### src/rtl/post_spi_ctrl_gen.sv
// SPI slave that loads and inspects the Post machine code and tape memories.
// SPI pins are oversampled on a runtime-selectable clock-enable tick; no derived clocks.
module post_spi_ctrl_gen #(
   parameter int CW    = 4,
   parameter int DW    = 1,
   parameter int AW    = 8,
   parameter int DIV_W = 16,
   parameter int SEL_W = 4
) (
   input  logic             CLK,
   input  logic             RST,
   input  logic [SEL_W-1:0] DIV_SEL,
   input  logic             CS,
   input  logic             SCK,
   input  logic             MOSI,
   output logic             MISO,
   input  logic [CW-1:0]    CIN,
   output logic [CW-1:0]    COUT,
   output logic [AW-1:0]    CADD,
   output logic             CWE,
   input  logic [DW-1:0]    DIN,
   output logic [DW-1:0]    DOUT,
   output logic [AW-1:0]    DADD,
   output logic             DWE,
   output logic             PEN,
   output logic             ERR
);

   localparam logic [1:0] IDLE = 2'd0;
   localparam logic [1:0] CMD  = 2'd1;
   localparam logic [1:0] ADDR = 2'd2;
   localparam logic [1:0] DATA = 2'd3;

   localparam int NAB = (AW <= 8) ? 1 : 2;

   logic [DIV_W-1:0] div_cnt;
   logic [DIV_W-1:0] div_mask;
   logic [SEL_W-1:0] sel_q;
   logic             tick;

   logic [1:0] cs_sync, sck_sync, mosi_sync;
   logic       cs_q, sck_q;
   logic       cs_fall, cs_rise, sck_rise, sck_fall;

   logic [1:0]    state;
   logic          in_frame;
   logic [2:0]    bit_cnt;
   logic          ab_cnt;
   logic [6:0]    rx;
   logic [7:0]    rx_byte;
   logic [7:0]    addr_hi;
   logic [AW-1:0] addr_new;
   logic [7:0]    tx;
   logic [1:0]    cap_cnt;
   logic          is_write, tgt;
   logic          wr_pend, inc_pend;

   // Tick when the low DIV_SEL counter bits are all ones; the select is latched on a tick
   // so a change only applies from the next wrap.
   assign div_mask = (DIV_W'(1) << sel_q) - DIV_W'(1);
   assign tick     = (div_cnt & div_mask) == div_mask;

   always_ff @(posedge CLK or negedge RST) begin
      if (!RST) begin
         div_cnt <= '0;
         sel_q   <= '0;
      end else begin
         // NOTE: sequential state uses <= so every flop samples pre-edge values.
         div_cnt <= div_cnt + DIV_W'(1);
         if (tick) sel_q <= DIV_SEL;
      end
   end

   always_ff @(posedge CLK or negedge RST) begin
      if (!RST) begin
         cs_sync   <= 2'b11;
         cs_q      <= 1'b1;
         sck_sync  <= 2'b00;
         sck_q     <= 1'b0;
         mosi_sync <= 2'b00;
      end else if (tick) begin
         cs_sync   <= {cs_sync[0], CS};
         cs_q      <= cs_sync[1];
         sck_sync  <= {sck_sync[0], SCK};
         sck_q     <= sck_sync[1];
         mosi_sync <= {mosi_sync[0], MOSI};
      end
   end

   assign cs_fall  = tick &  cs_q  & ~cs_sync[1];
   assign cs_rise  = tick & ~cs_q  &  cs_sync[1];
   assign sck_rise = tick & ~sck_q &  sck_sync[1];
   assign sck_fall = tick &  sck_q & ~sck_sync[1];

   assign in_frame = (state != IDLE);
   assign rx_byte  = {rx, mosi_sync[1]};
   assign addr_new = AW'({addr_hi, rx_byte});
   assign PEN      = in_frame;

   always_ff @(posedge CLK or negedge RST) begin
      if (!RST) begin
         state    <= IDLE;
         bit_cnt  <= '0;
         ab_cnt   <= 1'b0;
         rx       <= '0;
         addr_hi  <= '0;
         tx       <= '0;
         cap_cnt  <= '0;
         is_write <= 1'b0;
         tgt      <= 1'b0;
         wr_pend  <= 1'b0;
         inc_pend <= 1'b0;
         MISO     <= 1'b0;
         COUT     <= '0;
         CADD     <= '0;
         CWE      <= 1'b0;
         DOUT     <= '0;
         DADD     <= '0;
         DWE      <= 1'b0;
         ERR      <= 1'b0;
      end else begin
         // Write path: data registered on byte completion, strobe on the next tick,
         // address bump on the first tick after the strobe has dropped.
         CWE <= 1'b0;
         DWE <= 1'b0;
         if (tick && wr_pend) begin
            wr_pend <= 1'b0;
            CWE     <= ~tgt;
            DWE     <= tgt;
         end
         if (CWE || DWE) inc_pend <= 1'b1;
         if (tick && inc_pend) begin
            inc_pend <= 1'b0;
            if (tgt) DADD <= DADD + AW'(1);
            else     CADD <= CADD + AW'(1);
         end

         // Read path: memory word captured two ticks after the address moves.
         if (tick && cap_cnt != 2'd0) begin
            cap_cnt <= cap_cnt - 2'd1;
            if (cap_cnt == 2'd1) tx <= tgt ? 8'(DIN) : 8'(CIN);
         end

         if (state != DATA || is_write) begin
            MISO <= 1'b0;
         end else if (sck_fall) begin
            MISO <= tx[7];
            tx   <= {tx[6:0], 1'b0};
         end

         if (in_frame && cs_rise) begin
            state   <= IDLE;
            bit_cnt <= '0;
            cap_cnt <= '0;
            if (bit_cnt != 3'd0) ERR <= 1'b1;
         end else if (!in_frame) begin
            if (cs_fall) begin
               state   <= CMD;
               ERR     <= 1'b0;
               bit_cnt <= '0;
               ab_cnt  <= 1'b0;
            end
         end else if (sck_rise) begin
            rx      <= rx_byte[6:0];
            bit_cnt <= bit_cnt + 3'd1;
            if (bit_cnt == 3'd7) begin
               case (state)
                  CMD: begin
                     is_write <= rx_byte[7];
                     tgt      <= rx_byte[6];
                     state    <= ADDR;
                  end
                  ADDR: begin
                     addr_hi <= rx_byte;
                     if (ab_cnt == 1'(NAB - 1)) begin
                        state <= DATA;
                        if (tgt) DADD <= addr_new;
                        else     CADD <= addr_new;
                        if (!is_write) cap_cnt <= 2'd2;
                     end else begin
                        ab_cnt <= ab_cnt + 1'b1;
                     end
                  end
                  DATA: begin
                     if (is_write) begin
                        if (tgt) DOUT <= rx_byte[DW-1:0];
                        else     COUT <= rx_byte[CW-1:0];
                        wr_pend <= 1'b1;
                     end else begin
                        if (tgt) DADD <= DADD + AW'(1);
                        else     CADD <= CADD + AW'(1);
                        cap_cnt <= 2'd2;
                     end
                  end
                  default: ;
               endcase
            end
         end
      end
   end

endmodule

### config.mk
export PLATFORM = ihp-sg13g2
export DESIGN_NAME = post_spi_ctrl_gen
export DESIGN_NICKNAME = d
export VERILOG_FILES = /design/src/rtl/post_spi_ctrl_gen.sv
export SDC_FILE = /design/constraint.sdc
export NUM_CORES = 1
export LEC_CHECK = 0
export BUFFER_PORTS_ARGS = -buffer_cell sg13g2_buf_4
export CAP_MARGIN = 20
export CORE_ASPECT_RATIO = 0.7
export CORE_MARGIN = 20
export CORE_UTILIZATION = 50
export DETAILED_ROUTE_END_ITERATION = 6
export GPL_TIMING_DRIVEN = 0
export PLACE_DENSITY = 0.7
export SLEW_MARGIN = 10
export SYNTH_ARGS = -nofsm -noshare
export SYNTH_HDL_FRONTEND = slang
export SYNTH_SLANG_ARGS = --single-unit
### constraint.sdc
create_clock -name CLK -period 1.9 [get_ports CLK]
set_input_delay 0 -clock CLK [delete_from_list [all_inputs] [get_ports CLK]]
set_output_delay 0 -clock CLK [all_outputs]
set_load 0.005 [all_outputs]
# == Yosys cells after proc, flatten, opt, wreduce, memory -nomap -nowiden ==
# Cells that the tools add are included.
# totals
input_bits,14
regBits,80
wordCells,154
out_inout_bits,26
# classes
n_reduce_logical,22
muxes,68
bitwise,15
n_eq_ne,16
n_shift,1
addsub,7
# op_table
op,n
2-to-1 mux 8 bit,24
one-hot mux 8 bit (2 select lines),2
2-to-1 mux 2 bit,13
2-to-1 mux 1 bit,22
"adder 16 x 1 -> 16 bit, second input constant",1
"adder 8 x 1 -> 8 bit, second input constant",2
bitwise AND 16 bit,1
equality test 16 bit,1
"left shift 1 x 4 -> 16 bit, first input constant",1
"subtractor 16 x 2 -> 16 bit, second input constant",1
AND reduction 5 bit,3
AND reduction 7 bit,2
2-to-1 mux 3 bit,4
nonzero test 2 bit,6
bitwise AND 1 bit,8
"!= test 2 x 1 -> 1 bit, second input constant",4
one-hot mux 2 bit (2 select lines),2
inverter 1 bit,6
AND reduction 3 bit,2
nonzero test 3 bit,2
"equality test 2 x 1 -> 1 bit, second input constant",2
"equality test 2 bit, second input constant",2
logical AND 1 bit,4
2-to-1 mux 4 bit,1
other kinds (11),13

# == Depth between registers and ports, before layout ==
# Gate-level depths: netlist of run 1.
# logic_depth
word_depth,13
mapped_depth,10

# == Least setup slack after synthesis of run 1 ==
# OpenSTA, ideal clock, no wires.
# synth_timing
path_type,register to register
start,register div_cnt[1]
end,register COUT[0]
path_slack_ns,0.599
setup_ns,0.118
required_time_ns,1.782
arrival_ns,1.183
synth_period_minus_slack_ns,1.301
stages_incl_launch_ff,10
cell_sequence,dfrbpq_1 buf_8 and4_2 a21oi_2 a21o_1 o21ai_1 buf_8 nand4_1 buf_4 mux2_1
# synth_between
elab_chain_len,7
# synth_lines
element,line_no,rtl
"start, declared",36,logic [DIV_W-1:0] div_cnt;
"start signal, assigned",69,div_cnt <= div_cnt + DIV_W'(1);
bitwise AND 16 bit (*),61,assign tick = (div_cnt & div_mask) == div_mask;
equality test 16 bit (*),61,
bitwise AND 1 bit (2 in a row),91,assign cs_rise = tick & ~cs_q & cs_sync[1];
logical AND 1 bit,151,if (in_frame && cs_rise) begin
inverter 1 bit (no line),--,
AND reduction 7 bit (no line) (*),--,
"end signal, assigned",187,else COUT <= rx_byte[CW-1:0];
"end, declared",18,"output logic [CW-1:0] COUT,"
# Mark *: on every way between the ends. The rest lies on a longest branch, timed or not.
# A chain may end at the register's enable or synchronous reset.

# == Worst setup path after layout of run 1 ==
# layout_timing
start,register tgt
end,register tx[0]
# layout_between
elab_chain_len,5
# layout_lines
element,line_no,rtl
"start, declared",55,"logic is_write, tgt;"
"start signal, assigned",170,tgt <= rx_byte[6];
2-to-1 mux 4 bit (*),141,if (cap_cnt == 2'd1) tx <= tgt ? 8'(DIN) : 8'(CIN);
2-to-1 mux 8 bit (*),141,
2-to-1 mux 8 bit (*),139,if (tick && cap_cnt != 2'd0) begin
2-to-1 mux 8 bit,146,end else if (sck_fall) begin
2-to-1 mux 8 bit (*),144,if (state != DATA || is_write) begin
"end signal, assigned",141,
"end signal, assigned",148,"tx <= {tx[6:0], 1'b0};"
"end, declared",53,logic [7:0] tx;
# Marks and branches as above.

==> results.md, run 1 <==
* Outcome: finished with violations
* Failing checks: fanout limit
* CP Launch Type: register
* First-pass GRT wire length at around 33000 um
* Most numerous cell on the critical path: buf_1
* Clock skew at ~0.0088 ns
* Synthesized area per cell at roughly 16 um^2
* Fin nets at 696
* Area taken by multi-input logic gates at approximately 4200 um^2
* Synth warn at 1
* Final setup viols at 0
* GP Congestion at between 0.5 and 0.6
* Ports at 40
* Crit-path slowest cell: dlygate4sd3_1
* Vias post-DR at approximately 4900
* Req. time, crit path at 2.07 ns
* Worst path cell trace: buf_2 > buf_1 > buf_1 > buf_1 > buf_2 > mux2_1 > dlygate4sd3_1 > nand3_1 > o21ai_1
* H-tree levels at 4
* Layout cell share with drive strength beyond 1 at about 17%
* CTS Buf Count at 17
* Final ANT Viol Nets at 0
* Minimum clock period at about 1.8 ns
* CTS max path bufs at 2
* Post-layout util at around 64%
* Initial antenna violation count at 0
* Most frequent cells in the layout: 78 x dfrbpq_1, 69 x o21ai_1, 68 x nand3_1
* Tap Count at 0
* Sink Count at between 70 and 80
* Detail Placement HPWL at about 16000 um
* Max cap viols at 0
* Power Dens Cells at 376 nW/um^2
* Largest net degree at the start of global routing at 17
* CTS tree: built
* Worst Path Arrival at 2.01 ns
* Register area share after synthesis at 43.3%
* Fin cells at 682
* Compound-Gate Fraction of Synth Area at between 10% and 20%
* Critical path class: register to register
* Netlist Area Pre-Place at between 8000 and 9000 um^2
* Synth area leaders: dfrbpq_1 43%, o21ai_1 7.1%, nand3_1 7.0%
* Peak supply drop at 0.00928 V
* Overall global routing resource usage at under 10%
* Crit. End Element: register
* Die span in x at 199 um
* Unique masters post-synth at 34
* Avg WL per Cell at a little over 30 um
* Slew Limit Fails at 0
* Starting Density at a little over half
* Die Y-Extent at about 150 um
* Headroom to the max-slew limit at 83.6%
* N_diodes at 0
* First DRT Iteration DRCs at between 400 and 500
* Clk pin slew, worst setup/hold paths at approximately 0.030 ns
* Worst Hold Class: input pin to register
* Commonest non-fill, non-tap cell in the layout: dfrbpq_1
* Sequential cell area at between 3000 and 4000 um^2
* Worst-Skew Late Latency at ~0.30 ns
* Full die area at about 30000 um^2
* Tcrit/Tclk final at a little over nine tenths
* Share of the synthesized area in the top cell type at between 40% and 50%
* Max-fanout violation count at 1
* Placed Cells at between 600 and 700
* Simple-gate portion of the synthesized area at between 20% and 30%
* Critical path peak fanout at 8
* Mux contribution to synthesized area at under 10%
* Count of final hold-check violations at 0
* Filler Cell Count at around 850
* Yosys top cell by area: dfrbpq_1
* DRC Markers at 0
* Post-synth net total at ~580
* Worst-margin pin slew at 0.411 ns
* Port Buf Inserts at 39
* Vias/cell at 7.24
* Area growth syn-to-layout at 21.8%
* Vias in the first global route at 4888
* Drt first pass iters at 5
* Yosys reg bits at a little under 80
* Main combinational cell family by area after synthesis: simple AND/OR/NAND/NOR gates
* CTS Root Cell: buf_8
* Total core area at between 15000 and 20000 um^2
* Total gr overflow at 0
* Rows at 28
* Total Wirelength at ~21000 um
* Xor/xnor share of the synthesized area at ~3.0%
* RSZ-0062 raised after global routing: no
* Max incr delay on CP at 0.36 ns
* P_leak at approximately 0.45 uW
* Synthesized instance count at roughly 560
* Max Clk Rate at between 0.5 and 0.6 GHz
[metal layers]
layer	share of wire (%)	vias up	track usage, %	wire [um]
Metal5	2.1	-	0.233	445
Metal4	6.6	50	0.215	1380
Metal3	50	313	17.6	10500
Metal2	41	2265	20.8	8670
Metal1	-	2309	-	-
[path summary, 6_finish.rpt]
check                             from     endpoint  slack, ns  depth (start not counted)
setup / recovery                   tgt        tx[0]       0.06                          9
hold / removal                  CIN[2]        tx[2]       0.04                          5
setup reg to reg                   tgt        tx[0]       0.06                          9
hold reg to reg            div_cnt[14]  div_cnt[14]       0.28                          1
max in group asynchronous          RST        rx[4]       1.33                          4
min in group asynchronous          RST        sck_q       0.26                          3
[power by group]
group          switching [uW]  internal [uW]
registers                   0           2200
clock network             532           1260
logic                    27.4           27.2
[per-stage QoR]
stage	hold slack [ns]	power, uW	area [um^2]	TNS (ns)	worst slack, ns
3_5_place_dp	0.160	2260	9740	-1.72	-0.168
2_1_floorplan	0.0815	2220	8830	0	0.599
3_3_place_gp	0.158	2250	9390	0	0.392
6_report	0.0425	4040	10800	0	0.0582
4_1_cts	0.0228	4070	10700	0	0.0306
5_1_grt	0.0389	4130	10800	0	0.0149
[area by class of cell]
type,count,area share (%)
buffer,56,6.09
clock inverter,2,0.101
clock buffer,17,6.97
inverter,28,1.45
sequential,78,35.5
multi-input combinational,400,39.2
timing repair buffer,101,10.7
[synth_stat cells]
master / instances
nand2b_1: 7
buf_1: 18
o21ai_1: 69
nand4_1: 22
mux2_1: 28
a22oi_1: 22
nor4_1: 8
nor2_1: 15
and4_2: 1
and2_1: 15
nor2b_1: 9
nand3_1: 68
nor3_2: 2
dfrbpq_1: 78
nor3_1: 18
nand3b_1: 5
inv_1: 26
buf_4: 9
or4_1: 4
a221oi_1: 3
xor2_1: 4
a21o_1: 14
nand2_1: 32
a21oi_1: 16
and4_1: 10
nand2_2: 1
inv_2: 2
buf_8: 8
and3_1: 5
a21oi_2: 2
or2_1: 2
buf_2: 21
xnor2_1: 14
nor2_2: 4
[worst max-delay path: cells and delay by family, from the launching register on]
kind,cells,cell delay [ns]
buffers and inverters,6,1.23
DFF,1,0.17
and+or+nand+nor,1,0.08
muxes,1,0.13
AOI/OAI and AO/OA,1,0.09
[cells by family (layout without fill, tap and decap cells)]
logic type	after synthesis	count (layout)
compound gates	126	126
xor+xnor	18	18
buf+inv	84	204
flops	78	78
mux	28	28
simple gates	228	228
[registers in the layout (all words and copies together), names as in the netlist, 3 cells and up]
name     flops
CADD         8
COUT         4
DADD         8
bit_cnt      3
div_cnt     15
rx           7
sel_q        4
tx           8
[what timing repair did]
action | CTS | global route
endpoints found under the setup margin | 29 | 25
hold buffers | 9 | 0
resized for setup | 12 | 7
setup buffers | 1 | 4
pin swaps | 2 | 6
hold endpoints to repair | 8 | 0
Note: power is estimated with default switching activity, not from simulation.
==> inputs of run 2 (changes only) <==
--- a/config.mk
+++ b/config.mk
@@ -13,6 +13,7 @@
 export DETAILED_ROUTE_END_ITERATION = 6
 export GPL_TIMING_DRIVEN = 0
 export PLACE_DENSITY = 0.7
+export RECOVER_POWER = 50
 export SLEW_MARGIN = 10
 export SYNTH_ARGS = -nofsm -noshare
 export SYNTH_HDL_FRONTEND = slang
==> run 2 against run 1 <==
The run still ends with fanout limit unresolved. Sequential power hardly changed. Count of clock-buffer cells in the layout unchanged. Fmax hardly changed. Hold slack worse by 0.0080 ns. First-iteration DRC count is 9.7% higher. Total power is essentially flat. Non-clock buffer count unchanged. Critical endpoint is now CADD[3]. Largest power group unchanged.
==> results.md, run 2 (synthesis gave the netlist of run 1 again) <==
* Fin nets at 696 (unchanged)
* Peak supply drop at 0.00930 V (was 0.00928 V)
* Critical path class: register to register (unchanged)
* Max incr delay on CP at 0.35 ns (was 0.36 ns)
* Clk pin slew, worst setup/hold paths at 0.03 ns (about the same)
* Worst path cell trace: buf_2 > buf_1 > nor2b_1 > and2_1 > buf_2 > buf_1 > o21ai_1 > a21oi_1 > a21oi_1 > o21ai_1 (was buf_2 > buf_1 > buf_1 > buf_1 > buf_2 > mux2_1 > dlygate4sd3_1 > nand3_1 > o21ai_1)
* Starting Density at 52.7% (unchanged)
* Area taken by multi-input logic gates at 4210 um^2 (unchanged)
* Clock skew at 0.00709 ns (was 0.00883 ns)
* WHS Path Cells at 5 (unchanged)
* Rows at 28 (unchanged)
* Layout cell share with drive strength beyond 1 at 15.1% (was 17.4%)
* Max Clk Rate at 0.543 GHz (about the same)
* Ports at 40 (unchanged)
* Vias/cell at 7.13 (was 7.24)
* Critical path depth at 10 (was 9)
* Top Family by Delay on Critical Path: buffers and inverters (unchanged)
* Failing checks: fanout limit (unchanged)
* Minimum clock period at 1.84 ns (about the same)
* Critical path peak fanout at 8 (unchanged)
* Post-layout util at 64.0% (was 64.1%)
* Overall global routing resource usage at 9.64% (unchanged)
* Placed Cells at 649 (unchanged)
* Outcome: finished with violations (unchanged)
* Fin cells at 682 (unchanged)
* Full die area at 30100 um^2 (unchanged)
* First DRT Iteration DRCs at 499 (was 455)
* Tap Count at 0 (unchanged)
* Die span in x at 199 um (unchanged)
* Area growth syn-to-layout at 21.6% (was 21.8%)
* Total gr overflow at 0 (unchanged)
* Wire length on Metal4 at 1350 um (was 1380 um)
* Port Buf Inserts at 39 (unchanged)
* Max-fanout violation count at 1 (unchanged)
* Slew Limit Fails at 0 (unchanged)
* Metal3 wire len at 10500 um (about the same)
* Worst-Skew Late Latency at 0.30 ns (about the same)
* Filler Cell Count at 853 (was 851)
* Worst Path Arrival at 1.99 ns (was 2.01 ns)
* Total buffers and inverters traversed by the critical path at 4 (was 6)
* CTS Root Cell: buf_8 (unchanged)
* Detail Placement HPWL at 16000 um (unchanged)
* Sink Count at 78 (unchanged)
* P_leak at 0.451 uW (was 0.453 uW)
* Tcrit/Tclk final at 96.9% (about the same)
* Largest register FFs at 15 (unchanged)
* Total core area at 16800 um^2 (unchanged)
* Largest Register: div_cnt (unchanged)
* Total Wirelength at 21000 um (about the same)
* Final ANT Viol Nets at 0 (unchanged)
* CTS Buf Count at 17 (unchanged)
* Initial antenna violation count at 0 (unchanged)
* Max cap viols at 0 (unchanged)
* GP Congestion at 0.502 (unchanged)
* Sequential cell area at 3820 um^2 (unchanged)
* CP Launch Type: register (unchanged)
* Crit-path slowest cell: nor2b_1 (was dlygate4sd3_1)
* R2R cell count at 10 (was 9)
* CTS tree: built (unchanged)
* Worst-margin pin slew at 0.399 ns (was 0.411 ns)
* DRC Markers at 0 (unchanged)
* First-pass GRT wire length at 32600 um (unchanged)
* Worst Hold Class: input pin to register (unchanged)
* Largest net degree at the start of global routing at 17 (unchanged)
* RSZ-0062 raised after global routing: no (unchanged)
* Die Y-Extent at 151 um (unchanged)
* Most frequent cells in the layout: 78 x dfrbpq_1, 69 x o21ai_1, 68 x nand3_1 (unchanged)
* N_diodes at 0 (unchanged)
* Req. time, crit path at 2.05 ns (was 2.07 ns)
* Headroom to the max-slew limit at 84.1% (was 83.6%)
* Vias in the first global route at 4888 (unchanged)
* Count of final hold-check violations at 0 (unchanged)
* Metal2 Wirelength at 8760 um (was 8670 um)
* Power Dens Cells at 377 nW/um^2 (was 376 nW/um^2)
* Vias post-DR at 4864 (was 4937)
* CTS max path bufs at 2 (unchanged)
* Avg WL per Cell at 30.8 um (about the same)
* Final setup viols at 0 (unchanged)
* Crit. End Element: register (unchanged)
* Commonest non-fill, non-tap cell in the layout: dfrbpq_1 (unchanged)
* H-tree levels at 4 (unchanged)
* Drt first pass iters at 5 (unchanged)
run 2: report_power, final:
part           total [uW]  internal [uW]  switching [uW]
Sequential           2200           2200               0
Combinational        54.5           27.0            27.5
Clock                1800           1260             533
run 2: path summary, 6_finish.rpt:
path | start | to | slack, ns
worst min register to register | div_cnt[14] | div_cnt[14] | 0.28
worst max-delay path | state[0] | CADD[3] | 0.06
max in group asynchronous | RST | CADD[1] | 1.22
min in group asynchronous | RST | sck_q | 0.37
worst max register to register | state[0] | CADD[3] | 0.06
worst min-delay path | CIN[3] | tx[3] | 0.03
run 2: stage by stage:
stage          TNS [ns]  setup slack [ns]  power, uW  hold slack, ns  instance area [um^2]
3_3_place_gp          0             0.392       2250           0.158                  9390
4_1_cts               0            0.0306       4070          0.0228                 10700
2_1_floorplan         0             0.599       2220          0.0815                  8830
3_5_place_dp      -1.72            -0.168       2260           0.160                  9740
5_1_grt               0            0.0149       4130          0.0389                 10700
6_report              0            0.0591       4040          0.0345                 10700
run 2: worst reg2reg max path: cells and delay by family (launching register included):
family	cells	stage delay, ns
buffers and inverters	4	0.53
and+or+nand+nor	2	0.52
AOI/OAI and AO/OA	4	0.43
DFF	1	0.22
run 2: cell type report:
class / count / area share [%]
multi-input cells: 400 / 39.2
flip-flops and latches: 78 / 35.6
clock inverters: 2 / 0.101
repair buffers: 101 / 10.7
inverters: 28 / 1.45
plain buffers: 56 / 5.95
clock buffers: 17 / 6.98
run 2: timing repair:
| action | CTS | global route |
|---|---|---|
| setup endpoints to repair | 29 | 25 |
| hold buffers | 9 | 0 |
| pin swaps | 2 | 6 |
| setup buffers | 1 | 4 |
| resized for setup | 12 | 7 |
| endpoints found under the hold margin | 8 | 0 |
run 2: per-layer routing:
metal   GRT usage (%)  up-vias  share of wire, %
Metal4          0.215       32               6.4
Metal3           17.6      278                50
Metal5          0.233        -               1.9
Metal2           20.8     2246                42
Metal1              -     2308                 -
==> inputs of run 3 (changes only) <==
--- a/config.mk
+++ b/config.mk
@@ -12,8 +12,10 @@
 export CORE_UTILIZATION = 50
 export DETAILED_ROUTE_END_ITERATION = 6
 export GPL_TIMING_DRIVEN = 0
+export HOLD_SLACK_MARGIN = 0.1
 export PLACE_DENSITY = 0.7
 export RECOVER_POWER = 50
+export REMOVE_ABC_BUFFERS = 1
 export SLEW_MARGIN = 10
 export SYNTH_ARGS = -nofsm -noshare
 export SYNTH_HDL_FRONTEND = slang
==> constraint.sdc (replaced) <==
create_clock -name CLK -period 1.9 [get_ports CLK]
set_input_delay 0.095 -clock CLK [delete_from_list [all_inputs] [get_ports CLK]]
set_output_delay 0.095 -clock CLK [all_outputs]
set_load 0.005 [all_outputs]
==> run 3 against run 2 <==
Sequential share of layout area increased by 1.5 points. The flow still finishes with violations (fanout limit). Clock skew is 0.0030 ns lower. Setup slack better by 0.022 ns. First-iteration DRC count fell by 24%. Final cell count down 5.4%. Core utilization down 2.6 points. Critical endpoint is now rx[5]. Clock power hardly changed. Combinational power grew 6.2%.
==> results.md, run 3 (synthesis gave the netlist of run 1 again) <==
* Max incr delay on CP at 0.24 ns (was 0.35 ns)
* Starting Density at 52.7% (unchanged)
* Crit. End Element: register (unchanged)
* Layout cell share with drive strength beyond 1 at 13.2% (was 15.1%)
* Port Buf Inserts at 39 (unchanged)
* Total gr overflow at 0 (unchanged)
* Rows at 28 (unchanged)
* Largest net degree at the start of global routing at 17 (unchanged)
* Final setup margin at 0.0810 ns (was 0.0591 ns)
* CTS Buf Count at 17 (unchanged)
* Largest register FFs at 15 (unchanged)
* Most numerous cell on the critical path: buf_1
* GP Congestion at 0.485 (was 0.502)
* Fin nets at 659 (was 696)
* Crit-path slowest cell: buf_1 (was nor2b_1)
* Worst Hold Class: input pin to register (unchanged)
* Overall global routing resource usage at 9.11% (was 9.64%)
* Clock skew at 0.00407 ns (was 0.00709 ns)
* Total Wirelength at 20200 um (was 21000 um)
* NetSw at 572 uW (was 561 uW)
* Largest Register: div_cnt (unchanged)
* Critical path class: register to register (unchanged)
* DRC Markers at 0 (unchanged)
* H-tree levels at 4 (unchanged)
* Placed Area at 9230 um^2 (was 9740 um^2)
* Headroom to the max-slew limit at 83.4% (was 84.1%)
* Switch share at 14.1% (was 13.9%)
* Internal power at 3490 uW (was 3480 uW)
* Ports at 40 (unchanged)
* Count of final hold-check violations at 0 (unchanged)
* Die span in x at 199 um (unchanged)
* Die Y-Extent at 151 um (unchanged)
* Vias in the first global route at 4550 (was 4888)
* Worst path cell trace: buf_1 > nand2b_1 > o21ai_1 > a221oi_1 > nor2_2 > buf_1 > buf_1 > and3_2 > buf_8 > mux2_1 (was buf_2 > buf_1 > nor2b_1 > and2_1 > buf_2 > buf_1 > o21ai_1 > a21oi_1 > a21oi_1 > o21ai_1)
* Vias post-DR at 4704 (was 4864)
* P_leak at 0.476 uW (was 0.451 uW)
* Full die area at 30100 um^2 (unchanged)
* CTS Root Cell: buf_8 (unchanged)
* First-pass GRT wire length at 30900 um (was 32600 um)
* Final ANT Viol Nets at 0 (unchanged)
* Critical path peak fanout at 8 (unchanged)
* Worst Path Arrival at 2.00 ns (was 1.99 ns)
* Final setup viols at 0 (unchanged)
* Peak supply drop at 0.00699 V (was 0.00930 V)
* Area growth syn-to-layout at 16.7% (was 21.6%)
* Minimum clock period at 1.82 ns (was 1.84 ns)
* Max-fanout violation count at 1 (unchanged)
* Worst-margin pin slew at 0.415 ns (was 0.399 ns)
* Req. time, crit path at 2.08 ns (was 2.05 ns)
* Commonest non-fill, non-tap cell in the layout: dfrbpq_1 (unchanged)
* Avg WL per Cell at 31.3 um (was 30.8 um)
* Post-route cell area at 10300 um^2 (was 10700 um^2)
* Clk pin slew, worst setup/hold paths at 0.03 ns (about the same)
* Failing checks: fanout limit (unchanged)
* Tcrit/Tclk final at 95.7% (was 96.9%)
* Slew Limit Fails at 0 (unchanged)
* Placed Cells at 611 (was 649)
* Sink Count at 78 (unchanged)
* Initial antenna violation count at 0 (unchanged)
* Worst setup slack after placement at -0.615 ns (was -0.168 ns)
* Worst-Skew Late Latency at 0.30 ns (about the same)
* Combinational power share at 1.4% (was 1.3%)
* Setup TNS Final at 0 ns (unchanged)
* Max Clk Rate at 0.550 GHz (was 0.543 GHz)
* Max cap viols at 0 (unchanged)
* Power Dens Cells at 394 nW/um^2 (was 377 nW/um^2)
* Vias/cell at 7.29 (was 7.13)
* Detail Placement HPWL at 15000 um (was 16000 um)
* Outcome: finished with violations (unchanged)
* First DRT Iteration DRCs at 380 (was 499)
* CP Launch Type: register (unchanged)
* Tap Count at 0 (unchanged)
* Drt first pass iters at 5 (unchanged)
* CTS tree: built (unchanged)
* Fin cells at 645 (was 682)
* CTS max path bufs at 2 (unchanged)
* RSZ-0062 raised after global routing: no (unchanged)
* Total core area at 16800 um^2 (unchanged)
* Most frequent cells in the layout: 78 x dfrbpq_1, 69 x o21ai_1, 68 x nand3_1 (unchanged)
* Reg power frac at 54.1% (was 54.3%)
* Clk pwr share at 44.5% (was 44.4%)
* N_diodes at 0 (unchanged)
==> run 3: area by class of cell <==
class | instances | area, um^2
Fill cell | 852 | 6460
Sequential cell | 78 | 3820
Inverter | 28 | 156
Clock buffer | 17 | 749
Multi-Input combinational cell | 400 | 4250
Clock inverter | 2 | 10.9
Timing Repair Buffer | 120 | 1320
==> run 3: timing repair <==
item,in CTS,in global routing
hold buffers,11,0
gates resized for setup,14,13
setup endpoints to repair,45,38
endpoints found under the hold margin,10,0
setup buffers,5,2
pin swaps,4,2
==> run 3: per-layer routing <==
metal / global-route usage (%) / up-vias / routed length, um
Metal1: - / 2241 / -
Metal5: 0 / - / 95
Metal3: 15.6 / 283 / 9640
Metal2: 21.1 / 2171 / 8940
Metal4: 0.415 / 9 / 1490
==> run 3: critical path, delay by kind of cell (launching register included) <==
kind,cells,cell delay [ns]
compound gates,2,0.28
buf+inv,4,0.65
flops,1,0.18
mux,1,0.16
simple gates,3,0.41
==> run 3: path summary, 6_finish.rpt <==
check,start,cells past startpoint,end,slack [ns]
max in group asynchronous,RST,4,CADD[7],1.20
hold / removal,CIN[3],5,tx[3],0.15
min in group asynchronous,RST,2,bit_cnt[2],0.19
hold reg to reg,div_cnt[7],1,div_cnt[7],0.28
setup / recovery,sel_q[1],10,rx[5],0.08
setup reg to reg,sel_q[1],10,rx[5],0.08
==> run 3: stage by stage <==
stage	hold WS (ns)	util [%]	total power [uW]
floorplan	0.177	-	2220
global placement	0.254	52.2	2250
detailed placement	0.259	55.1	2260
CTS	0.124	61.1	4080
global route	0.132	61.5	4140
finish	0.147	61.5	4060
==> run 3: power by group through the flow <==
| stage | clock [uW] | sequential, uW | combinational [uW] |
|---|---|---|---|
| 2_1_floorplan | 0 | 2220 | 1.47 |
| 3_3_place_gp | 0 | 2210 | 36.7 |
| 3_5_place_dp | 0 | 2210 | 45.0 |
| 4_1_cts | 1820 | 2190 | 59.2 |
| 5_1_grt | 1890 | 2190 | 62.6 |
| 6_report | 1810 | 2200 | 57.9 |
